**src/rtl/icache_refill_controller_pkg.sv**
```systemverilog
`default_nettype none
// ============================================================================
// icache_refill_controller_pkg : FSM state encoding and fixed widths
// Revision 1.0
// ============================================================================
package icache_refill_controller_pkg;

   localparam int WORD_WIDTH  = 32;
   localparam int STATE_WIDTH = 3;

   localparam logic [2:0] S_IDLE        = 3'd0;
   localparam logic [2:0] S_LOOKUP      = 3'd1;
   localparam logic [2:0] S_COMPARE     = 3'd2;
   localparam logic [2:0] S_REFILL_REQ  = 3'd3;
   localparam logic [2:0] S_REFILL_WAIT = 3'd4;
   localparam logic [2:0] S_WRITE       = 3'd5;

endpackage
`default_nettype wire

```
**src/rtl/icache_refill_controller_valid_array.sv**
```systemverilog
`default_nettype none
// ============================================================================
// icache_valid_array : per-set valid flops, single-cycle clear of every set
// Revision 1.0
// ============================================================================
module icache_valid_array #(
   parameter int  SETS = 512,
   localparam int IB   = $clog2(SETS)
) (
   input  logic          clk,
   input  logic          rst,
   input  logic          clear_all,
   input  logic          set_en,
   input  logic [IB-1:0] set_idx,
   input  logic [IB-1:0] lookup_idx,
   output logic          lookup_valid
);

   logic [SETS-1:0] valid;

   // Clear wins over set so a fence can never leave a stale line marked valid.
   always_ff @(posedge clk) begin
      if (rst || clear_all) begin
         valid <= '0;
      end else if (set_en) begin
         valid[set_idx] <= 1'b1;
      end
   end

   assign lookup_valid = valid[lookup_idx];

endmodule
`default_nettype wire

```
**src/rtl/icache_refill_controller.sv**
```systemverilog
`default_nettype none
// ============================================================================
// icache_refill_controller : direct-mapped I-cache lookup and line refill FSM
// Revision 1.0
// ============================================================================
module icache_refill_controller
   import icache_refill_controller_pkg::*;
#(
   parameter int  ADDRESS_WIDTH = 32,
   parameter int  LINE_WIDTH    = 512,
   parameter int  SETS          = 512,
   parameter int  READ_LATENCY  = 2,
   localparam int OB            = $clog2(LINE_WIDTH / 8),
   localparam int IB            = $clog2(SETS),
   localparam int TAG_WIDTH     = ADDRESS_WIDTH - IB - OB
) (
   input  logic                     clk,
   input  logic                     rst,
   input  logic [ADDRESS_WIDTH-1:0] pc_in,
   input  logic                     pc_valid,
   output logic                     pc_ready,
   input  logic                     fence_i,
   output logic [WORD_WIDTH-1:0]    instruction,
   output logic                     instr_valid,
   output logic [IB-1:0]            mem_read_address,
   output logic                     mem_read_enable,
   output logic [IB-1:0]            mem_write_address,
   output logic                     mem_write_enable,
   output logic [LINE_WIDTH-1:0]    data_mem_in,
   output logic [TAG_WIDTH-1:0]     tag_mem_in,
   input  logic [LINE_WIDTH-1:0]    data_mem_out,
   input  logic [TAG_WIDTH-1:0]     tag_mem_out,
   output logic [ADDRESS_WIDTH-1:0] l2_address,
   output logic                     l2_req_valid,
   input  logic                     l2_req_ready,
   input  logic                     l2_resp_valid,
   input  logic [LINE_WIDTH-1:0]    l2_resp_data
);

   localparam int         WB       = OB - 2;
   localparam logic [7:0] LAT_LAST = 8'(READ_LATENCY - 1);

   logic [STATE_WIDTH-1:0] state;
   logic [TAG_WIDTH-1:0]   tag_q;
   logic [IB-1:0]          idx_q;
   logic [WB-1:0]          word_q;
   logic [LINE_WIDTH-1:0]  line_q;
   logic [7:0]             lat_cnt;
   logic                   fence_pending;
   logic [WORD_WIDTH-1:0]  instr_q;
   logic                   instr_valid_q;
   logic                   idle;
   logic                   fence_now;
   logic                   accept;
   logic                   lookup_valid;
   logic                   hit;
   logic                   unused_pc_bits;

   assign idle           = (state == S_IDLE);
   // A fence that arrived while busy is applied in the first IDLE cycle.
   assign fence_now      = idle && (fence_i || fence_pending);
   assign pc_ready       = !rst && idle && !fence_now;
   assign accept         = pc_ready && pc_valid;
   assign unused_pc_bits = ^pc_in[1:0];

   icache_valid_array #(
      .SETS (SETS)
   ) u_valid_array (
      .clk          (clk),
      .rst          (rst),
      .clear_all    (fence_now),
      .set_en       (state == S_WRITE),
      .set_idx      (idx_q),
      .lookup_idx   (idx_q),
      .lookup_valid (lookup_valid)
   );

   assign hit = lookup_valid && (tag_mem_out == tag_q);

   assign mem_read_enable   = accept;
   assign mem_read_address  = accept ? pc_in[OB +: IB] : '0;
   assign mem_write_enable  = !rst && (state == S_WRITE);
   assign mem_write_address = mem_write_enable ? idx_q  : '0;
   assign data_mem_in       = mem_write_enable ? line_q : '0;
   assign tag_mem_in        = mem_write_enable ? tag_q  : '0;
   assign l2_req_valid      = !rst && (state == S_REFILL_REQ);
   assign l2_address        = l2_req_valid ? {tag_q, idx_q, {OB{1'b0}}} : '0;
   assign instruction       = rst ? '0 : instr_q;
   assign instr_valid       = !rst && instr_valid_q;

   always_ff @(posedge clk) begin
      if (rst) begin
         state         <= S_IDLE;
         tag_q         <= '0;
         idx_q         <= '0;
         word_q        <= '0;
         line_q        <= '0;
         lat_cnt       <= '0;
         fence_pending <= 1'b0;
         instr_q       <= '0;
         instr_valid_q <= 1'b0;
      end else begin
         instr_valid_q <= 1'b0;
         if (idle) begin
            fence_pending <= 1'b0;
         end else if (fence_i) begin
            fence_pending <= 1'b1;
         end

         case (state)
            S_IDLE: begin
               if (accept) begin
                  tag_q   <= pc_in[ADDRESS_WIDTH-1 -: TAG_WIDTH];
                  idx_q   <= pc_in[OB +: IB];
                  word_q  <= pc_in[2 +: WB];
                  lat_cnt <= 8'd1;
                  state   <= (READ_LATENCY > 1) ? S_LOOKUP : S_COMPARE;
               end
            end
            S_LOOKUP: begin
               if (lat_cnt == LAT_LAST) begin
                  state <= S_COMPARE;
               end else begin
                  lat_cnt <= lat_cnt + 8'd1;
               end
            end
            S_COMPARE: begin
               if (hit) begin
                  instr_q       <= data_mem_out[WORD_WIDTH*word_q +: WORD_WIDTH];
                  instr_valid_q <= 1'b1;
                  state         <= S_IDLE;
               end else begin
                  state <= S_REFILL_REQ;
               end
            end
            S_REFILL_REQ: begin
               if (l2_req_ready) begin
                  state <= S_REFILL_WAIT;
               end
            end
            S_REFILL_WAIT: begin
               if (l2_resp_valid) begin
                  line_q <= l2_resp_data;
                  state  <= S_WRITE;
               end
            end
            S_WRITE: begin
               instr_q       <= line_q[WORD_WIDTH*word_q +: WORD_WIDTH];
               instr_valid_q <= 1'b1;
               state         <= S_IDLE;
            end
            default: state <= S_IDLE;
         endcase
      end
   end

endmodule
`default_nettype wire

```
**config.mk**
```make
export PLATFORM = asap7
export DESIGN_NAME = icache_refill_controller
export DESIGN_NICKNAME = d
export VERILOG_FILES = /design/src/rtl/icache_refill_controller_pkg.sv /design/src/rtl/icache_refill_controller_valid_array.sv /design/src/rtl/icache_refill_controller.sv
export SDC_FILE = /design/constraint.sdc
export NUM_CORES = 2
export LEC_CHECK = 0
export BUFFER_PORTS_ARGS = -buffer_cell BUFx3_ASAP7_75t_R
export CORE_AREA = 1 1 56.8 57
export CORNER = BC
export DETAILED_ROUTE_END_ITERATION = 16
export DIE_AREA = 0 0 57.8 58
export GPL_TIMING_DRIVEN = 0
export PLACE_DENSITY = 0.6
export SYNTH_ARGS = -nofsm -noshare
export SYNTH_HDL_FRONTEND = slang
export SYNTH_HIERARCHICAL = 1
export SYNTH_MINIMUM_KEEP_SIZE = 0
export SYNTH_SLANG_ARGS = --single-unit
```
**constraint.sdc**
```tcl
# times in ps, capacitances in fF
create_clock -name clk -period 510 [get_ports clk]
set_input_delay 153 -clock clk [delete_from_list [all_inputs] [get_ports clk]]
set_output_delay 153 -clock clk [all_outputs]
set_load 2 [all_outputs]
```
==> Word-level counts from Yosys, hierarchy flattened <==
Cells that the tools add are included.
Widths: inputs -> output; s select.
{ "totals": {"in_bits": 1079, "reg_bits": 1099, "word_cells": 74, "out_inout_bits": 616} }
{ "classes": {"bitwise_logic": 1, "muxes": 23, "add_sub_neg": 1, "reduce_logical": 22, "magnitude_cmp": 2, "n_shift": 2, "n_eq_ne": 13} }
{ "ops": {"columns": ["cell", "count"], "rows": [
  ["$shiftx 512x10->32", 2],
  ["$mux 512", 1],
  ["$or 512x512->512", 1],
  ["$mux 32", 3],
  ["$pmux 32 s2", 1],
  ["$mux 9", 2],
  ["$eq 17x17->1", 1],
  ["$mux 17", 1],
  ["$mux 8", 2],
  ["$pmux 8 s2", 1],
  ["$pmux 3 s5", 1],
  ["$mux 3", 4],
  ["$lt 9x10->1 const B", 1],
  ["$ne 2x2->1 const B", 5],
  ["$bmux 1 s9", 1],
  ["$demux 1 s9", 1],
  ["$ge 9x1->1 const B", 1],
  ["$logic_and 1x1->1", 9],
  ["$add 8x1->8 const B", 1],
  ["$eq 8x1->1 const B", 1],
  ["$eq 3x2->1 const B", 2],
  ["$eq 3x3->1 const B", 2],
  ["$reduce_and 2->1", 3],
  ["$reduce_and 4->1", 1],
  ["other kinds (11)", 16]
]} }

==> Longest topological paths before layout <==
{ "depth": {"word_depth": 7, "mapped_depth": 19, "depth_no_buf": 14} }

==> By module <==
Netlist, hierarchy kept.
{ "by_module_without_submodules": {"columns": ["module", "instances", "cells_per_inst", "area_each_um2", "seq_area_each_um2"], "rows": [
  ["icache_refill_controller", 1, 4555, 536.938, 171.169],
  ["icache_valid_array", 1, 2651, 351.553, 149.299]
]} }

==> Worst setup path after synthesis <==
Ideal clock, no wire load.
{ "synth_timing": {"path_kind": "input-to-output", "start": "input port rst", "end": "output port l2_address[12]", "setup_slack_ps": 70.1, "required_time_ps": 357.0, "path_stages": 6, "n_path_buf": 4, "arrival_ps": 286.9, "path_cell_list": "BUFx2 BUFx2 OR2x2 BUFx2 BUFx2 NOR2x1"} }
{ "synth_via": {"elab_chain_len": 3} }
{ "synth_rtl": {"columns": ["item", "line_no", "text"], "rows": [
  ["start, declared", "icache_refill_controller.sv:18", "input logic rst,"],
  ["$logic_not 1->1", "icache_refill_controller.sv:86", "assign l2_req_valid = !rst && (state == S_REFILL_REQ);"],
  ["$logic_and 1x1->1", "icache_refill_controller.sv:86", null],
  ["$mux 32", "icache_refill_controller.sv:87", "assign l2_address = l2_req_valid ? {tag_q, idx_q, {OB{1'b0}}} : '0;"],
  ["end, declared", "icache_refill_controller.sv:33", "output logic [ADDRESS_WIDTH-1:0] l2_address,"]
]} }
Every way passes these cells.

==> Worst setup path in the final report <==
{ "layout_timing": {"start": "register idx_q[0]", "end": "register instr_q[6]"} }
{ "layout_via": {"elab_chain_len": 5} }
{ "layout_rtl": {"columns": ["item", "line_no", "text"], "rows": [
  ["start, declared", "icache_refill_controller.sv:45", "logic [IB-1:0] idx_q;"],
  ["start signal, assigned", "icache_refill_controller.sv:114", "idx_q <= pc_in[OB +: IB];"],
  ["$bmux 1 s9", "icache_refill_controller_valid_array.sv:30", "assign lookup_valid = valid[lookup_idx];"],
  ["$mux 1 (not written as such)", "icache_refill_controller_valid_array.sv:30", null],
  ["net lookup_valid", "icache_refill_controller.sv:55", "logic lookup_valid;"],
  ["$logic_and 1x1->1", "icache_refill_controller.sv:78", "assign hit = lookup_valid && (tag_mem_out == tag_q);"],
  ["$ne 2x2->1 (no line)", null, null],
  ["$reduce_and 2->1 (no line)", null, null],
  ["end signal, assigned", "icache_refill_controller.sv:129", "instr_q <= data_mem_out[WORD_WIDTH*word_q +: WORD_WIDTH];"],
  ["end signal, assigned", "icache_refill_controller.sv:148", "instr_q <= line_q[WORD_WIDTH*word_q +: WORD_WIDTH];"],
  ["end, declared", "icache_refill_controller.sv:50", "logic [WORD_WIDTH-1:0] instr_q;"]
]} }
The timed path passes the listed nets, and every way through them passes these cells. The select of a mux whose other input is x is not followed.
A chain may end at the register's enable or synchronous reset.

==> out/metrics.cfg <==
[detailed_routing]
drt-initial-drc-count=2230
top_layer=M7
num_vias=87700
wl_per_cell_um=5.99
post-route-drc-count=0
drt-pass1-iter-count=6
drtAntennaViolNets=0
m3_length_um=24200
postRouteWirelength_um=57700
wl_m4_um=12100
vias_per_cell=9.10
wl_m2_um=16700

[clocking]
cts_buffers=58
htreeDepth=2
clock_latency_ps=87
cts_tree=built
ctsHoldBuffers=0
clockBufferDepth=3
root_buffer=BUFx16f
cts_num_sinks=1099
path_clk_slew_ps=15

[global_routing]
grt_max_degree=26
grt_pass1_vias=71900
track_usage_pct=19.6
grt_first_pass_wirelength_um=70700
grt.overflow.total=0

[timing]
setup_violations=0
rsz0062_at_grt=no
final.min_clock_period_ps=508
timing.final.crit_share_pct=99.6
finalSetupTns_ps=0
hold_viol=0
max-slew-margin-rel_pct=60.9
fin_skew_ps=11.6
fmax_mhz=1970
worstMarginPinSlew_ps=125
drv_slew=0

[power]
peakVddDrop_v=0.00572
internal_power_uw=6120
comb_power_share_pct=24.4
netSwitchingPower_uw=2570
pwr-share-seq_pct=39.0
power.static_leakage_uw=0.775
powerDensity_nw_per_um2=7970
switching_share_pct=29.6
pwr-share-clk_pct=36.6

[worst_setup_path]
cpPeakStageDelay_ps=45
cp_data_arrival_time_ps=577
worstPathCellList=INVx3 > BUFx6f > BUFx2 > BUFx3 > OA211x2 > OA33x2 > AND4x1 > OA211x2 > OR4x1 > AND4x2 > AND3x1 > AND4x2 > NAND2x1 > BUFx3 > BUFx6f > AOI211x1 > OR3x1
worst_setup_path_end_kind=flop
critPathLaunchType=flop
required_ps=579
cp_max_fo=10
cpMaxStageDelayCell=DFFHQNx1
critPathKind=flop to flop

[place]
dpl_cell_area_um2=1050
place_hpwl_um=49000
place_congestion=0.768
io_buffers=1685

[synth]
synth_compound_area_share_pct=28.1
syn_area_per_cell_um2=0.123
synthArstFlopShare_pct=0
synth_xor_area_share_pct=0.253
synthAdderAreaFrac_pct=0
synth-simple-area-share_pct=27.7
ys_types=39
yosys_most_used_dff=DFFHQNx1
synthCells=7206
ys_seq_area_share_pct=36.1
synth_comb_area_leader=compound AO/OA/AOI/OAI gates
synth_warnings=33
synth_seq_cells=1099
synthesis.area_um2=888

[floorplan]
dieArea_um2=3350
die_y_um=58
num_rows=207
core_um2=3110
pin_count=1695
die_x_um=57.8
start_util_pct=28.5

[final_layout]
n_fill_cell=14800
num_antenna_cells=0
layout-drive-gt1-share_pct=50.4
final_nets=10000
final_area_um2=1090
syn2layout_area_growth_pct=22.7

[flow_run]
cap_viol_max_count=0

[run_status]
status=finished clean

[hold_path]
hold_path_class=flop to flop

## critical path: cells and delay by family, from the launching register on
kind | cells | cell delay, ps
AND/OR/NAND/NOR | 7 | 167
buffers and inverters | 6 | 147
AO/OA/AOI/OAI | 4 | 90
flip-flops | 1 | 45
## cell usage after synthesis, types with 47 or more instances
master / count / share of area [%]
OR3x1: 131 / 1.3
OA21x2: 556 / 6.4
AO21x1: 370 / 3.6
AND2x2: 373 / 3.7
OR2x2: 142 / 1.4
BUFx3: 99 / 0.97
OAI21x1: 70 / 0.92
AND3x1: 47 / 0.46
AO22x1: 124 / 1.8
NOR2x1: 1088 / 11
AOI21x1: 51 / 0.67
NAND2x1: 915 / 9.0
AOI211x1: 69 / 1.4
INVx1: 374 / 1.8
DFFHQNx1: 1099 / 36
BUFx2: 581 / 4.8
OA211x2: 911 / 12
## power groups by stage
| stage | clock network, uW | registers, uW | logic, uW |
|---|---|---|---|
| global route | 3250 | 3380 | 2130 |
| finish | 3190 | 3390 | 2120 |
| global placement | 0 | 3500 | 2040 |
| detailed placement | 0 | 3500 | 2050 |
| floorplan | 0 | 3480 | 1340 |
| CTS | 3160 | 3390 | 2060 |
## worst paths after layout
| kind | cells past startpoint | slack [ps] | startpoint | to |
|---|---|---|---|---|
| worst max-delay path | 17 | 2 | idx_q[0] | instr_q[6] |
| worst min-delay path | 2 | 46 | u_valid_array/valid[253] | u_valid_array/valid[253] |
| worst max register to register | 17 | 2 | idx_q[0] | instr_q[6] |
| worst min register to register | 2 | 46 | u_valid_array/valid[253] | u_valid_array/valid[253] |
## what timing repair did
| item | 4_1_cts | 5_1_grt |
|---|---|---|
| endpoints found under the setup margin | 581 | 75 |
| setup buffers | 4 | 2 |
| pin swaps | 1 | 4 |
| resized for setup | 26 | 27 |
| cloned | 1 | 0 |
## per-layer routing
layer	vias up	global-route usage [%]
M1	28000	-
M2	47900	35.0
M7	-	0
M6	16	0.342
M3	9712	35.4
M4	1927	18.0
M5	92	8.93
## registers in the layout (all words and copies together), names as in the netlist
| signal | cells |
|---|---|
| tag_q | 17 |
| state | 3 |
| lat_cnt | 8 |
| fence_pending | 1 |
| instr_valid_q | 1 |
| word_q | 4 |
| u_valid_array/valid | 512 |
| line_q | 512 |
| idx_q | 9 |
| instr_q | 32 |
## metrics by stage
| stage | worst slack (ps) | std cells | hold slack [ps] | total power, uW | utilization [%] |
|---|---|---|---|---|---|
| 6_report | 2.16 | 9633 | 45.5 | 8700 | 35.0 |
| 4_1_cts | 1.35 | 9632 | 45.2 | 8610 | 35.0 |
| 5_1_grt | 0.154 | 9633 | 46.0 | 8760 | 35.0 |
| 3_5_place_dp | -41.7 | 9519 | 44.8 | 5550 | 33.8 |
| 2_1_floorplan | 70.1 | 7211 | 43.1 | 4810 | - |
| 3_3_place_gp | -42.9 | 9519 | 44.5 | 5550 | 33.8 |
## area by class of cell
type	count	area, um2	area share [%]
Tie cell	6	0.262	0.0241
Buffer	693	53.9	4.95
Timing Repair Buffer	1692	148	13.6
Clock inverter	19	2.64	0.242
Tap cell	623	18.2	1.67
Multi-Input combinational cell	5033	499	45.7
Clock buffer	90	31.6	2.90
Inverter	378	16.7	1.53
Sequential cell	1099	320	29.4
## kinds of logic after synthesis
kind of cell,count (synthesis)
compound gates,2228
simple gates,2791
xor+xnor,14
buf+inv,1073
other cells,1
flops,1099
## cells in the final DEF, fill, tap and decap left out, types with 14 or more instances in the layout
cell type and instances:
BUFx3 1794, BUFx6f 14, AO221x1 32, BUFx4f 19, OR2x2 142, AO22x1 124, BUFx24 61, NAND2x1 915
OR3x1 130, AND3x1 47, INVx1 369, OR4x1 41, AOI21x1 51, XOR2x2 14, AO21x1 370, OR5x1 39
NOR2x1 1084, BUFx2 571, OA21x2 556, DFFHQNx1 1097, OA211x2 911, OA33x2 16, AOI211x1 69, OAI21x1 70
AND2x2 373
Note: power is estimated with default switching activity, not from simulation.
